--- src/rtl/food_spawner_pkg.sv ---
// Shared playfield geometry, coordinate types and spawner FSM encoding.
// SCAN state exists only when FOOD_SCAN_FALLBACK_EN is defined.
package snake_pkg;

    localparam int GRID_W_DEF    = 16;
    localparam int GRID_H_DEF    = 20;
    localparam int MAX_TRIES_DEF = 8;
    localparam int X_W           = 4;
    localparam int Y_W           = 5;

    typedef logic [X_W-1:0] coord_x_t;
    typedef logic [Y_W-1:0] coord_y_t;

    typedef enum logic [2:0] {
        S_IDLE   = 3'd0,
        S_DRAW   = 3'd1,
        S_SAMPLE = 3'd2,
        S_QUERY  = 3'd3,
`ifdef FOOD_SCAN_FALLBACK_EN
        S_SCAN   = 3'd4,
`endif
        S_DONE   = 3'd5
    } spawn_state_t;

endpackage

--- src/rtl/food_spawner_if.sv ---
// Spawner side-bus: LFSR advance/candidate and snake-body occupancy query.
// master = food_spawner, slave = random + body store.
interface food_spawner_if;
    import snake_pkg::*;

    logic     rng_update;
    coord_x_t rng4;
    coord_y_t rng5;
    logic     query_valid;
    coord_x_t query_x;
    coord_y_t query_y;
    logic     query_ack;
    logic     query_hit;

    modport master (
        output rng_update, query_valid, query_x, query_y,
        input  rng4, rng5, query_ack, query_hit
    );

    modport slave (
        input  rng_update, query_valid, query_x, query_y,
        output rng4, rng5, query_ack, query_hit
    );

endinterface

--- src/rtl/food_spawner.sv ---
// Purpose: draws LFSR cells, rejects out-of-range/occupied ones, publishes food position.
// Latency: spawn_req -> spawn_done in 4 cycles + query ack latency (best case).
// Backpressure: query held until query_ack; spawn_req ignored while busy. Option: FOOD_SCAN_FALLBACK_EN.
module food_spawner
    import snake_pkg::*;
#(
    parameter int GRID_W    = GRID_W_DEF,
    parameter int GRID_H    = GRID_H_DEF,
    parameter int MAX_TRIES = MAX_TRIES_DEF
) (
    input  logic                  clk,
    input  logic                  rst_n,
    input  logic                  spawn_req,
    food_spawner_if.master        rq,
    output logic                  busy,
    output logic                  food_valid,
    output coord_x_t              food_x,
    output coord_y_t              food_y,
    output logic                  spawn_done,
    output logic                  spawn_fail
);

    // Limits widened by one bit so GRID_W=16 / GRID_H=32 compare without truncation.
    localparam logic [X_W:0] W_LIM = (X_W+1)'(GRID_W);
    localparam logic [Y_W:0] H_LIM = (Y_W+1)'(GRID_H);
    localparam logic [7:0]   T_LIM = 8'(MAX_TRIES);

    spawn_state_t state, state_nxt;
    logic [7:0]   tries;
    coord_x_t     qx;
    coord_y_t     qy;
    logic         out_rng, exhausted, fail_now, retry_fail;
    spawn_state_t retry_state;

`ifdef FOOD_SCAN_FALLBACK_EN
    localparam logic [X_W:0] W_MAX     = (X_W+1)'(GRID_W-1);
    localparam logic [Y_W:0] H_MAX     = (Y_W+1)'(GRID_H-1);
    localparam logic [9:0]   SCAN_LAST = 10'(GRID_W*GRID_H-1);
    logic [9:0]   scan_cnt;
    logic         have_cand;
`endif

    assign out_rng   = ({1'b0, rq.rng4} >= W_LIM) || ({1'b0, rq.rng5} >= H_LIM);
    assign exhausted = (tries >= T_LIM);

    always_comb begin
        retry_state = S_DRAW;
        retry_fail  = 1'b0;
        if (exhausted) begin
`ifdef FOOD_SCAN_FALLBACK_EN
            retry_state = S_SCAN;
`else
            retry_state = S_IDLE;
            retry_fail  = 1'b1;
`endif
        end
    end

    always_ff @(posedge clk or negedge rst_n) begin
        if (!rst_n) state <= S_IDLE;
        else        state <= state_nxt;
    end

    always_comb begin
        state_nxt = state;
        fail_now  = 1'b0;
        case (state)
            S_IDLE:   if (spawn_req) state_nxt = S_DRAW;
            S_DRAW:   state_nxt = S_SAMPLE;
            S_SAMPLE: begin
                if (out_rng) begin
                    state_nxt = retry_state;
                    fail_now  = retry_fail;
                end else begin
                    state_nxt = S_QUERY;
                end
            end
            S_QUERY: begin
                if (rq.query_ack) begin
                    if (rq.query_hit) begin
                        state_nxt = retry_state;
                        fail_now  = retry_fail;
                    end else begin
                        state_nxt = S_DONE;
                    end
                end
            end
`ifdef FOOD_SCAN_FALLBACK_EN
            S_SCAN: begin
                if (rq.query_ack) begin
                    if (!rq.query_hit) begin
                        state_nxt = S_DONE;
                    end else if (scan_cnt == SCAN_LAST) begin
                        state_nxt = S_IDLE;
                        fail_now  = 1'b1;
                    end
                end
            end
`endif
            S_DONE:   state_nxt = S_IDLE;
            default:  state_nxt = S_IDLE;
        endcase
    end

    always_comb begin
        rq.rng_update  = (state == S_DRAW);
`ifdef FOOD_SCAN_FALLBACK_EN
        rq.query_valid = (state == S_QUERY) || (state == S_SCAN);
`else
        rq.query_valid = (state == S_QUERY);
`endif
        rq.query_x     = qx;
        rq.query_y     = qy;
        busy           = (state != S_IDLE);
        spawn_done     = (state == S_DONE);
    end

    always_ff @(posedge clk or negedge rst_n) begin
        if (!rst_n) begin
            tries      <= '0;
            qx         <= '0;
            qy         <= '0;
            food_valid <= 1'b0;
            food_x     <= '0;
            food_y     <= '0;
            spawn_fail <= 1'b0;
`ifdef FOOD_SCAN_FALLBACK_EN
            scan_cnt   <= '0;
            have_cand  <= 1'b0;
`endif
        end else begin
            spawn_fail <= fail_now;
            case (state)
                S_IDLE: if (spawn_req) begin
                    tries      <= '0;
                    food_valid <= 1'b0;
`ifdef FOOD_SCAN_FALLBACK_EN
                    have_cand  <= 1'b0;
`endif
                end
                S_DRAW:   tries <= tries + 8'd1;
                S_SAMPLE: if (!out_rng) begin
                    qx <= rq.rng4;
                    qy <= rq.rng5;
`ifdef FOOD_SCAN_FALLBACK_EN
                    have_cand <= 1'b1;
`endif
                end
                S_QUERY: if (rq.query_ack && !rq.query_hit) begin
                    food_x <= qx;
                    food_y <= qy;
                end
`ifdef FOOD_SCAN_FALLBACK_EN
                // Query stays asserted; each ack with hit moves to the next raster cell.
                S_SCAN: if (rq.query_ack) begin
                    if (!rq.query_hit) begin
                        food_x <= qx;
                        food_y <= qy;
                    end else begin
                        scan_cnt <= scan_cnt + 10'd1;
                        if ({1'b0, qx} == W_MAX) begin
                            qx <= '0;
                            qy <= ({1'b0, qy} == H_MAX) ? '0 : qy + 1'b1;
                        end else begin
                            qx <= qx + 1'b1;
                        end
                    end
                end
`endif
                S_DONE:   food_valid <= 1'b1;
                default:  ;
            endcase
`ifdef FOOD_SCAN_FALLBACK_EN
            if (state != S_SCAN && state_nxt == S_SCAN) begin
                scan_cnt <= '0;
                if (!have_cand) begin
                    qx <= '0;
                    qy <= '0;
                end
            end
`endif
        end
    end

endmodule

--- src/flat_wrapper.sv ---
// flat-port wrapper written by rule: the top's interface ports become plain ports
module food_spawner_flat import snake_pkg::*;
#(
    parameter int GRID_W    = GRID_W_DEF,
    parameter int GRID_H    = GRID_H_DEF,
    parameter int MAX_TRIES = MAX_TRIES_DEF
)
  (clk, rst_n, spawn_req, busy, food_valid, food_x, food_y, spawn_done, spawn_fail, rq_rng_update, rq_query_valid, rq_query_x, rq_query_y, rq_rng4, rq_rng5, rq_query_ack, rq_query_hit);
  food_spawner_if rq_i ();
  input  logic clk;
  input  logic rst_n;
  input  logic spawn_req;
  output logic busy;
  output logic food_valid;
  output coord_x_t food_x;
  output coord_y_t food_y;
  output logic spawn_done;
  output logic spawn_fail;
  output wire logic [$bits(rq_i.rng_update)-1:0] rq_rng_update;
  output wire logic [$bits(rq_i.query_valid)-1:0] rq_query_valid;
  output wire logic [$bits(rq_i.query_x)-1:0] rq_query_x;
  output wire logic [$bits(rq_i.query_y)-1:0] rq_query_y;
  input wire logic [$bits(rq_i.rng4)-1:0] rq_rng4;
  input wire logic [$bits(rq_i.rng5)-1:0] rq_rng5;
  input wire logic [$bits(rq_i.query_ack)-1:0] rq_query_ack;
  input wire logic [$bits(rq_i.query_hit)-1:0] rq_query_hit;
  assign rq_rng_update = rq_i.rng_update;
  assign rq_query_valid = rq_i.query_valid;
  assign rq_query_x = rq_i.query_x;
  assign rq_query_y = rq_i.query_y;
  assign rq_i.rng4 = rq_rng4;
  assign rq_i.rng5 = rq_rng5;
  assign rq_i.query_ack = rq_query_ack;
  assign rq_i.query_hit = rq_query_hit;
  food_spawner #(.GRID_W(GRID_W), .GRID_H(GRID_H), .MAX_TRIES(MAX_TRIES)) u_core (.clk(clk), .rst_n(rst_n), .spawn_req(spawn_req), .rq(rq_i), .busy(busy), .food_valid(food_valid), .food_x(food_x), .food_y(food_y), .spawn_done(spawn_done), .spawn_fail(spawn_fail));
endmodule
--- config.mk ---
export PLATFORM = asap7
export DESIGN_NAME = food_spawner_flat
export DESIGN_NICKNAME = d
export VERILOG_FILES = /design/src/rtl/food_spawner_pkg.sv /design/src/rtl/food_spawner_if.sv /design/src/rtl/food_spawner.sv /design/src/flat_wrapper.sv
export SDC_FILE = /design/constraint.sdc
export NUM_CORES = 1
export LEC_CHECK = 0
export BUFFER_PORTS_ARGS = -buffer_cell BUFx3_ASAP7_75t_R
export CAP_MARGIN = 20
export CELL_PAD_IN_SITES_DETAIL_PLACEMENT = 0
export CELL_PAD_IN_SITES_GLOBAL_PLACEMENT = 2
export CORE_MARGIN = 1
export CORE_UTILIZATION = 35
export CORNER = BC
export DETAILED_ROUTE_END_ITERATION = 6
export PLACE_DENSITY = 0.83
export REMOVE_ABC_BUFFERS = 1
export SETUP_SLACK_MARGIN = 5.0
export SLEW_MARGIN = 10
export SYNTH_ARGS = -nofsm -noshare
export SYNTH_HDL_FRONTEND = slang
export SYNTH_SLANG_ARGS = --single-unit
export TNS_END_PERCENT = 100
--- constraint.sdc ---
# times in ps, capacitances in fF
create_clock -name clk -period 190 [get_ports clk]
set_input_delay 28.5 -clock clk [delete_from_list [all_inputs] [get_ports clk]]
set_output_delay 28.5 -clock clk [all_outputs]
set_load 0.5 [all_outputs]
* After elaboration in Yosys (flattened, before gate mapping)
Index checks and enable logic that the tools add are counted.
** Cells by class
- $add $sub $neg :: 1
- Magnitude comparators :: 2
- Equal/unequal tests :: 6
- Mux-type cells :: 15
- Bitwise logic cells :: 1
- Reduce and logical (&&, ||, !) cells :: 11
** Operator list (count)
- 8-bit one-hot mux with 2 select lines :: 1
- 3-bit 2-to-1 mux :: 4
- 3-bit one-hot mux with 4 select lines :: 1
- 2-bit AND reduction :: 5
- 8-bit by 1-bit adder with 8-bit output, second input constant :: 1
- 8-bit by 4-bit greater-or-equal comparator with 1-bit output, second input constant :: 1
- 8-bit 2-to-1 mux :: 1
- 3-bit by 2-bit equality test with 1-bit output, second input constant :: 2
- 1-bit 2-to-1 mux :: 6
- 5-bit greater-or-equal comparator, second input constant :: 1
- 1-bit one-hot mux with 2 select lines :: 2
- 2-bit nonzero test :: 2
- 3-bit by 1-bit equality test with 1-bit output, second input constant :: 1
- 3-bit equality test, second input constant :: 1
- 3-bit zero test :: 1
- 3-bit nonzero test :: 1
- 2-bit by 1-bit inequality test with 1-bit output, second input constant :: 1
- 2-bit inequality test, second input constant :: 1
- 1-bit logical AND :: 1
- 1-bit zero test :: 1
- 1-bit inverter :: 1
** Word-level totals
- Register bits :: 31
- Input bits :: 14
- Output and inout port bits :: 24
- Logic and storage cells :: 44

* Depth between registers and ports, before layout
Gate-level depths: netlist (run 1).
- Word-level depth :: 5
- Mapped depth :: 7
- Depth with buffers taken out :: 5

* Least setup slack after synthesis (run 1)
Ideal clock, no wire load.
- Kind :: register to register
- Start :: register u_core.tries[0]
- End :: register u_core.tries[7]
- Library setup time :: 14.6 ps
- Arrival time :: 150.9 ps
- Required time :: 175.4 ps
- Slack :: 24.5 ps
- Cell stages (with the launch flop) :: 6
- Buffers on the path :: 1
- Period minus slack after synthesis :: 165.5 ps
- Cells stage by stage :: DFFASRHQNx1 -> BUFx6f -> OR5x1 -> OR5x1 -> NOR2x1 -> AO21x2
** On the way
- Cells in the longest elaborated chain, start to end :: 2
** RTL lines
- start, declared :: line food_spawner.sv:29 : logic [7:0] tries;
- start signal, assigned :: line food_spawner.sv:141 : S_DRAW: tries <= tries + 8'd1;
- 8-bit by 1-bit adder with 8-bit output :: line food_spawner.sv:141
- 8-bit one-hot mux with 2 select lines :: line food_spawner.sv:133 : case (state)
No other way between the ends.
A chain may end at the register's enable or synchronous reset.

* Worst setup path after layout (run 1)
- Start :: register u_core.state[2]
- End :: output port rq_query_valid
** On the way
- Cells in the longest elaborated chain, start to end :: 1
** RTL lines
- start, declared :: line food_spawner.sv:28 : spawn_state_t state, state_nxt;
- start signal, assigned :: line food_spawner.sv:61 : else state <= state_nxt;
- 3-bit by 2-bit equality test with 1-bit output :: line food_spawner.sv:110 : rq.query_valid = (state == S_QUERY);
- end, declared :: line flat_wrapper.sv:20 : output wire logic [$bits(rq_i.query_valid)-1:0] rq_query_valid;
No other way between the ends.

==> results of run 1 <==
cells by family (layout without fill, tap and decap cells):
family	after synthesis	after routing	synth area share
other	1	31	0.00194
DFF	31	31	0.521
AOI/OAI and AO/OA	41	41	0.189
buffers and inverters	37	97	0.101
and+or+nand+nor	46	46	0.187
stage by stage:
stage	cell area, um2	std cells
after detailed placement	28.5	280
after CTS	30.0	296
final	30.7	304
after global routing	30.7	304
after global placement	28.5	280
after floorplan	22.9	178
timing repair:
| action | CTS | global route |
|---|---|---|
| pin swaps | 2 | 3 |
| setup buffers | 3 | 6 |
| endpoints found under the setup margin | 2 | 2 |
| hold buffers | 5 | 2 |
| resized for setup | 1 | 2 |
| endpoints found under the hold margin | 30 | 2 |
sequential cells by signal (all words and copies together), names as in the netlist:
register and count:
u_core.tries 8, u_core.food_y 5, u_core.spawn_fail 1, u_core.rq.query_x 4, u_core.state 3, u_core.food_valid 1, u_core.rq.query_y 5, u_core.food_x 4
layer usage:
| metal | vias up | part of all wire |
|---|---|---|
| M1 | 648 | - |
| M2 | 895 | 0.41 |
| M3 | 82 | 0.45 |
| M4 | 26 | 0.088 |
| M5 | 0 | 0.054 |
| M6 | 0 | 0 |
| M7 | - | 0 |
power by group through the flow:
stage	logic (mW)	clock network, mW	registers, mW
finish	0.702	0.183	0.467
global route	0.741	0.194	0.476
CTS	0.664	0.187	0.469
detailed placement	0.641	0	0.478
global placement	0.641	0	0.476
floorplan	0.392	0	0.494
final timing paths:
check | slack [ps] | to | cells past startpoint
max | 6 | rq_query_valid | 5
min | 3 | u_core.rq.query_y[3] | 2
max reg2reg | 11 | u_core.food_x[1] | 5
min reg2reg | 48 | u_core.food_y[4] | 2
max in group asynchronous | 164 | u_core.food_x[1] | 2
min in group asynchronous | 7 | u_core.food_y[4] | 2
critical path: cells and delay by family (launching register included):
family / cells / cell delay (ps)
and+or+nand+nor: 1 / 22
DFF: 1 / 47
buffers and inverters: 4 / 49
area by class of cell:
type,count,area (um2),share of cell area
multi-input cells,87,8.59,0.280
inverters,29,1.34,0.0437
flip-flops and latches,31,11.8,0.383
well taps,58,1.69,0.0551
repair buffers,60,5.15,0.168
clock inverters,1,0.0729,0.00237
clock buffers,7,0.773,0.0252
tie cells,31,1.36,0.0441
cells in the final DEF (no fill, tap or decap):
cell,count
AND2x2,1
AND3x1,1
AND4x1,2
AND5x1,2
AO21x1,13
AO21x2,1
AO32x1,1
AOI211x1,2
BUFx12,1
BUFx2,12
BUFx3,53
BUFx8,1
DFFASRHQNx1,31
INVx1,28
INVx3,1
INVx6,1
NAND2x1,12
NOR2x1,14
OA21x2,18
OA33x2,1
OAI21x1,5
OR2x2,2
OR2x4,2
OR2x6,1
OR3x1,7
OR5x1,2
TIEHIx1,31
==> impl_metrics.env, run 1 <==
export IMPL_status="complete, no violations"
export IMPL_syn_inst=156
export IMPL_seq_area_frac_synth=0.521
export IMPL_routabilityCongestion=0.508
export IMPL_m2_length_um=167
export IMPL_route_antenna_remaining_nets=0
export IMPL_grt_use_m2=0.119
export IMPL_portBuffers=37
export IMPL_yosys_area_top_type="DFFASRHQNx1"
export IMPL_syn_area_um2=22.6
export IMPL_cpMaxStageDelayCell="DFFASRHQNx1"
export IMPL_p_leak_nw=15.0
export IMPL_crit_arrival_ps=156
export IMPL_clk_latency_ps=37
export IMPL_area_delta_synth_final_pct=36.1
export IMPL_rr_startpoint="u_core.state[2]"
export IMPL_core_area_um2=62.6
export IMPL_p_per_area_nw_per_um2=44000
export IMPL_grtUsagem4=0.0233
export IMPL_rows=29
export IMPL_ioPinCount=38
export IMPL_m3_usage=0.101
export IMPL_tightest_slew_ps=72.8
export IMPL_finalSetupViolCount=0
export IMPL_m4_length_um=36
export IMPL_report_final_slew_viol_count=0
export IMPL_required_ps=162
export IMPL_grt_busiest_layer="M2"
export IMPL_async_flop_share=1.00
export IMPL_rsz0062_at_grt="true"
export IMPL_clk_pin_slew_ps=22
export IMPL_avgSynthCellArea_um2=0.145
export IMPL_post_dp_hpwl_um=295
export IMPL_peakVddDrop_v=0.00674
export IMPL_wl_m3_um=184
export IMPL_die_area_um2=101
export IMPL_grt_overflow_total=0
export IMPL_worst_clock_skew_ps=3.04
export IMPL_critPathCaptureType="output pin"
export IMPL_grt_pass1_vias=1532
export IMPL_synth_area_top_cells="DFFASRHQNx1 52%, OA21x2 8.1%, INVx1 5.4%, NOR2x1 5.4%, AO21x1 5.0%"
export IMPL_cts_tree="done"
export IMPL_worst_path_max_fanout=4
export IMPL_cts_buffers=5
export IMPL_fin_crit_sh=0.969
export IMPL_power_switching_mw=0.459
export IMPL_place_ws_ps=23.4
export IMPL_routed_wl_um=410
export IMPL_h_tree_depth=2
export IMPL_post_route_drc_count=0
export IMPL_min_period_ps=184
export IMPL_holdCritStartpoint="rq_rng5[3]"
export IMPL_hold_ws_ps=2.87
export IMPL_ys_warn_count=1
export IMPL_drive_above_1_share=0.386
export IMPL_seq_power_share=0.345
export IMPL_wl_per_cell_um=1.35
export IMPL_netlist_top_cells_count="31 x DFFASRHQNx1, 28 x INVx1, 18 x OA21x2, 14 x NOR2x1, 13 x AO21x1"
export IMPL_die_y_um=10.0
export IMPL_die_width_um=10.0
export IMPL_clockRootBuffer="BUFx2"
export IMPL_switching_share=0.339
export IMPL_internal_power_mw=0.894
export IMPL_cp_start_kind="register"
export IMPL_drt_initial_drc_count=39
export IMPL_synthMostInstantiatedCell="DFFASRHQNx1"
export IMPL_finalPower_mw=1.35
export IMPL_hold_viol_final=0
export IMPL_firstDrtPassIters=2
export IMPL_viasPerCell=5.43
export IMPL_synth_seq_cells=31
export IMPL_cts_num_sinks=31
export IMPL_hold_class="input pin to register"
export IMPL_slowest_delay_ps=47
export IMPL_path_cells="BUFx3, INVx1, OR3x1, INVx1, BUFx3"
export IMPL_fillers=351
export IMPL_grt_max_degree=32
export IMPL_final_nets=259
export IMPL_max_slew_margin=0.772
export IMPL_grtUsageTotal=0.0536
export IMPL_initial_core_util=0.361
export IMPL_p_clk_frac=0.135
export IMPL_synth_top_cell_area_share=0.521
export IMPL_startpoint="u_core.state[2]"
export IMPL_crit_type="register to output pin"
export IMPL_ys_types=24
export IMPL_fin_ws_ps=5.96
export IMPL_tns_ps=0
export IMPL_fmax_mhz=5430
export IMPL_maxCapViolCount=0
export IMPL_post_route_util=0.491
export IMPL_synthFlopType="DFFASRHQNx1"
export IMPL_power_frac_comb=0.519
export IMPL_cts_buffer_depth=2
export IMPL_antennaDiodeCount=0
export IMPL_routed_via_count=1651
export IMPL_grt_pass1_wl_um=685
No activity file was read; power rests on OpenSTA's default activity.
==> run 2: changes to the inputs <==
- CORE_UTILIZATION: 35 -> 36
- PLACE_DENSITY: 0.83 -> 0.85
==> run 2 against run 1 <==
Sequential power hardly changed. Design area is 0.33% higher. Sequential share of layout area is 0.13 points lower.
==> impl_metrics.env, run 2 (synthesized netlist as in run 1, its figures left out) <==
export IMPL_fin_ws_ps=3.92
export IMPL_critPathCaptureType="output pin"
export IMPL_p_per_area_nw_per_um2=44100
export IMPL_core_area_um2=61.7
export IMPL_layout_common_cells="49 x BUFx3, 31 x DFFASRHQNx1, 31 x TIEHIx1"
export IMPL_route_antenna_remaining_nets=0
export IMPL_grtUsagem4=0.0252
export IMPL_final_common_cell="BUFx3"
export IMPL_finalPower_mw=1.36
export IMPL_area_delta_synth_final_pct=36.6
export IMPL_cts_buffer_depth=2
export IMPL_min_period_ps=186
export IMPL_m3_usage=0.105
export IMPL_post_dp_hpwl_um=305
export IMPL_ioPinCount=38
export IMPL_grt_pass1_vias=1536
export IMPL_worst_clock_skew_ps=3.17
export IMPL_viasPerCell=5.41
export IMPL_fin_crit_sh=0.979
export IMPL_fillers=349
export IMPL_firstDrtPassIters=2
export IMPL_routed_via_count=1640
export IMPL_wl_per_cell_um=1.38
export IMPL_dp_cells=280
export IMPL_peakVddDrop_v=0.00873
export IMPL_cts_num_sinks=31
export IMPL_hold_viol_final=0
export IMPL_required_ps=162
export IMPL_rsz0062_at_grt="true"
export IMPL_cpMaxStageDelayCell="DFFASRHQNx1"
export IMPL_grt_overflow_total=0
export IMPL_initial_core_util=0.366
export IMPL_drt_initial_drc_count=35
export IMPL_h_tree_depth=2
export IMPL_finalSetupViolCount=0
export IMPL_cts_buffers=5
export IMPL_grt_use_m2=0.118
export IMPL_die_y_um=9.92
export IMPL_report_final_slew_viol_count=0
export IMPL_status="complete, no violations"
export IMPL_clk_pin_slew_ps=23
export IMPL_path_cells="BUFx3, INVx2, OR3x1, INVx1, BUFx3"
export IMPL_place_ws_ps=23.2
export IMPL_grt_pass1_wl_um=682
export IMPL_cp_start_kind="register"
export IMPL_fin_cells=303
export IMPL_crit_arrival_ps=158
export IMPL_path_buf_inv=4
export IMPL_final_nets=258
export IMPL_p_leak_nw=15.2
export IMPL_grt_busiest_layer="M2"
export IMPL_die_area_um2=98.3
export IMPL_grtUsageTotal=0.0539
export IMPL_hold_class="input pin to register"
export IMPL_fmax_mhz=5370
export IMPL_crit_type="register to output pin"
export IMPL_cts_tree="done"
export IMPL_antennaDiodeCount=0
export IMPL_maxCapViolCount=0
export IMPL_clockRootBuffer="BUFx2"
export IMPL_drive_above_1_share=0.388
export IMPL_clk_latency_ps=37
export IMPL_tightest_slew_ps=74.6
export IMPL_portBuffers=37
export IMPL_rows=29
export IMPL_worst_path_max_fanout=3
export IMPL_die_width_um=9.92
export IMPL_largest_register_ffs=8
export IMPL_routed_wl_um=419
export IMPL_grt_max_degree=32
export IMPL_post_route_drc_count=0
export IMPL_max_slew_margin=0.767
export IMPL_largest_register="u_core.tries"
export IMPL_cpMostUsedCell="BUFx3"
export IMPL_routabilityCongestion=0.498
export IMPL_hold_ws_ps=2.89
export IMPL_crit_family="buffers and inverters"
export IMPL_slowest_delay_ps=48
run 2: metal layers:
metal | part of all wire | wire length, um | up-vias
M1 | - | - | 646
M2 | 0.40 | 167 | 900
M3 | 0.48 | 203 | 70
M4 | 0.072 | 30 | 24
M5 | 0.041 | 17 | 0
M6 | 0 | 0 | 0
M7 | 0 | 0 | -
run 2: cell type report:
cell class	instances	area [um2]	area share
Tap cell	58	1.69	0.0549
Clock buffer	7	0.773	0.0251
Tie cell	31	1.36	0.0440
Timing Repair Buffer	59	5.23	0.170
Clock inverter	1	0.0729	0.00237
Multi-Input combinational cell	87	8.59	0.279
Inverter	29	1.36	0.0440
Sequential cell	31	11.8	0.381
run 2: per-stage QoR:
stage,TNS (ps),utilization,instance area (um2)
final,0,0.499,30.8
after global routing,-2.48,0.499,30.8
after CTS,0,0.490,30.3
after detailed placement,0,0.462,28.5
after global placement,0,0.462,28.5
after floorplan,0,-,22.9
run 2: timing repair:
action / CTS / global route
gates resized for setup: 2 / 3
endpoints found under the setup margin: 3 / 2
hold buffers: 3 / 4
endpoints found under the hold margin: 32 / 4
setup buffers: 6 / 2
pin swaps: 3 / 1
run 2: final timing paths:
| path | startpoint | end | slack (ps) | depth (start not counted) |
|---|---|---|---|---|
| worst min-delay path | rq_rng5[3] | u_core.rq.query_y[3] | 3 | 2 |
| worst max register to register | u_core.tries[4] | u_core.tries[7] | 20 | 4 |
| max in group asynchronous | rst_n | u_core.rq.query_x[2] | 163 | 2 |
| min in group asynchronous | rst_n | u_core.food_y[4] | 4 | 2 |
| worst max-delay path | u_core.state[2] | rq_query_valid | 4 | 5 |
| worst min register to register | u_core.rq.query_y[4] | u_core.food_y[4] | 48 | 2 |
run 2: report_power, final:
group / internal (mW) / switching, mW / total (mW)
clock: 0.0971 / 0.0869 / 0.184
combinational: 0.408 / 0.298 / 0.706
sequential: 0.389 / 0.0786 / 0.468
total: 0.894 / 0.464 / 1.36
==> run 3: changes to the inputs <==
--- a/config.mk
+++ b/config.mk
@@ -16,2 +16,3 @@
 export PLACE_DENSITY = 0.85
+export RECOVER_POWER = 100
 export REMOVE_ABC_BUFFERS = 1
--- a/constraint.sdc
+++ b/constraint.sdc
@@ -4,2 +4,2 @@
 set_output_delay 28.5 -clock clk [all_outputs]
-set_load 0.5 [all_outputs]
+set_load 2 [all_outputs]
==> run 3 against run 2 <==
The flow now finishes with violations (negative setup slack). Global-route usage down 0.14 points. Clock skew about the same. Core utilization down 0.78 points. Count of clock-buffer cells in the layout unchanged. First-iteration DRC count down 23%. Worst setup slack worse by 6.3 ps. Hold slack better by 0.34 ps. Routed wire length down 4.5%. Largest cell class unchanged.
==> impl_metrics.env, run 3 (synthesized netlist as in run 1, its figures left out) <==
export IMPL_status="complete, but fails checks"
export IMPL_violations="negative setup slack"
export IMPL_firstDrtPassIters=3
export IMPL_hold_class="input pin to register"
export IMPL_core_area_um2=61.7
export IMPL_fin_ws_ps=-2.35
export IMPL_layout_common_cells="36 x BUFx2, 31 x DFFASRHQNx1, 31 x TIEHIx1"
export IMPL_fmax_mhz=5200
export IMPL_maxCapViolCount=0
export IMPL_route_antenna_remaining_nets=0
export IMPL_ioPinCount=38
export IMPL_post_route_drc_count=0
export IMPL_tightest_slew_ps=100
export IMPL_cts_buffers=5
export IMPL_grt_pass1_vias=1529
export IMPL_grt_max_degree=32
export IMPL_min_period_ps=192
export IMPL_peakVddDrop_v=0.00706
export IMPL_die_area_um2=98.3
export IMPL_initial_core_util=0.366
export IMPL_startpoint="u_core.state[1]"
export IMPL_portBuffers=37
export IMPL_hold_viol_final=0
export IMPL_h_tree_depth=2
export IMPL_r2r_slack_ps=-2
export IMPL_area_delta_synth_final_pct=34.4
export IMPL_max_slew_margin=0.686
export IMPL_rsz0062_at_grt="true"
export IMPL_grt_pass1_wl_um=670
export IMPL_finalPower_mw=1.38
export IMPL_report_final_slew_viol_count=0
export IMPL_grtUsageTotal=0.0525
export IMPL_die_width_um=9.92
export IMPL_rows=29
export IMPL_largest_register_ffs=8
export IMPL_drive_above_1_share=0.388
export IMPL_finalSetupViolCount=5
export IMPL_viasPerCell=5.32
export IMPL_clockRootBuffer="BUFx2"
export IMPL_antennaDiodeCount=0
export IMPL_crit_arrival_ps=215
export IMPL_drt_initial_drc_count=27
export IMPL_rr_startpoint="u_core.state[1]"
export IMPL_cts_tree="done"
export IMPL_routed_wl_um=400
export IMPL_fin_crit_sh=1.01
export IMPL_cts_num_sinks=31
export IMPL_routed_via_count=1611
export IMPL_wl_per_cell_um=1.32
export IMPL_p_per_area_nw_per_um2=45400
export IMPL_cts_buffer_depth=2
export IMPL_critPathCaptureType="register"
export IMPL_holdCritStartpoint="rq_rng4[3]"
export IMPL_largest_register="u_core.tries"
export IMPL_final_nets=259
export IMPL_required_ps=213
export IMPL_clk_latency_ps=36
export IMPL_worst_path_max_fanout=19
export IMPL_post_dp_hpwl_um=293
export IMPL_hold_ws_ps=3.23
export IMPL_grt_overflow_total=0
export IMPL_routabilityCongestion=0.489
export IMPL_p_leak_nw=14.3
export IMPL_cp_start_kind="register"
export IMPL_crit_type="register to register"
export IMPL_worst_clock_skew_ps=3.16
export IMPL_final_common_cell="BUFx2"
export IMPL_die_y_um=9.92
export IMPL_clk_pin_slew_ps=21
==> run 3: cell count changes in the layout (fill, tap and decap cells not counted) <==
cell,delta
OR2x2,+1
BUFx2,+24
BUFx6f,-1
INVx3,-1
BUFx3,-22
OR2x6,-1
==> run 3: stage by stage <==
stage	util	cell area [um2]	setup slack, ps	setup TNS, ps	cells
floorplan	-	22.9	5.11	0	178
global placement	0.463	28.6	24.9	0	281
detailed placement	0.463	28.6	23.5	0	281
CTS	0.481	29.7	-2.04	-3.72	292
global route	0.491	30.3	-4.93	-39.0	303
finish	0.491	30.3	-2.35	-8.95	303
==> run 3: path summary, 6_finish.rpt <==
path,to,cells past startpoint
min in group asynchronous,u_core.food_y[4],2
setup reg to reg,u_core.food_x[0],6
hold reg to reg,u_core.food_y[4],2
hold / removal,u_core.rq.query_x[3],2
max in group asynchronous,u_core.tries[2],2
setup / recovery,u_core.food_x[0],6
==> run 3: per-layer routing <==
| metal | up-vias | wire length (um) | track usage |
|---|---|---|---|
| M6 | 0 | 0 | 0 |
| M4 | 27 | 31 | 0.0203 |
| M5 | 0 | 18 | 0.0203 |
| M3 | 77 | 185 | 0.0967 |
| M1 | 647 | - | - |
| M7 | - | 0 | 0 |
| M2 | 860 | 166 | 0.122 |
==> run 3: where the power goes <==
part	internal [mW]	leakage (nW)	switching (mW)
Sequential	0.389	3.53	0.0777
Clock	0.0943	0.598	0.0786
Combinational	0.390	10.2	0.346
==> run 3: layout make-up <==
cell class	count	area (um2)
tie	31	1.36
timing repair buffer	60	4.91
tap	58	1.69
inverter	29	1.36
sequential	31	11.8
fill	354	31.4
clock buffer	7	0.773
multi-input combinational	87	8.50
==> run 3: repair_timing <==
item | 4_1_cts | 5_1_grt
hold buffers | 1 | 3
resized for setup | 0 | 8
pin swaps | 1 | 2
endpoints found under the hold margin | 21 | 3
setup buffers | 3 | 8
endpoints found under the setup margin | 3 | 3
==> run 3: critical path: stages (launching register included) <==
cell and delay [ps]:
DFFASRHQNx1 47, BUFx3 18, BUFx3 14, INVx2 6, AND5x1 27, BUFx2 36
OA21x2 25
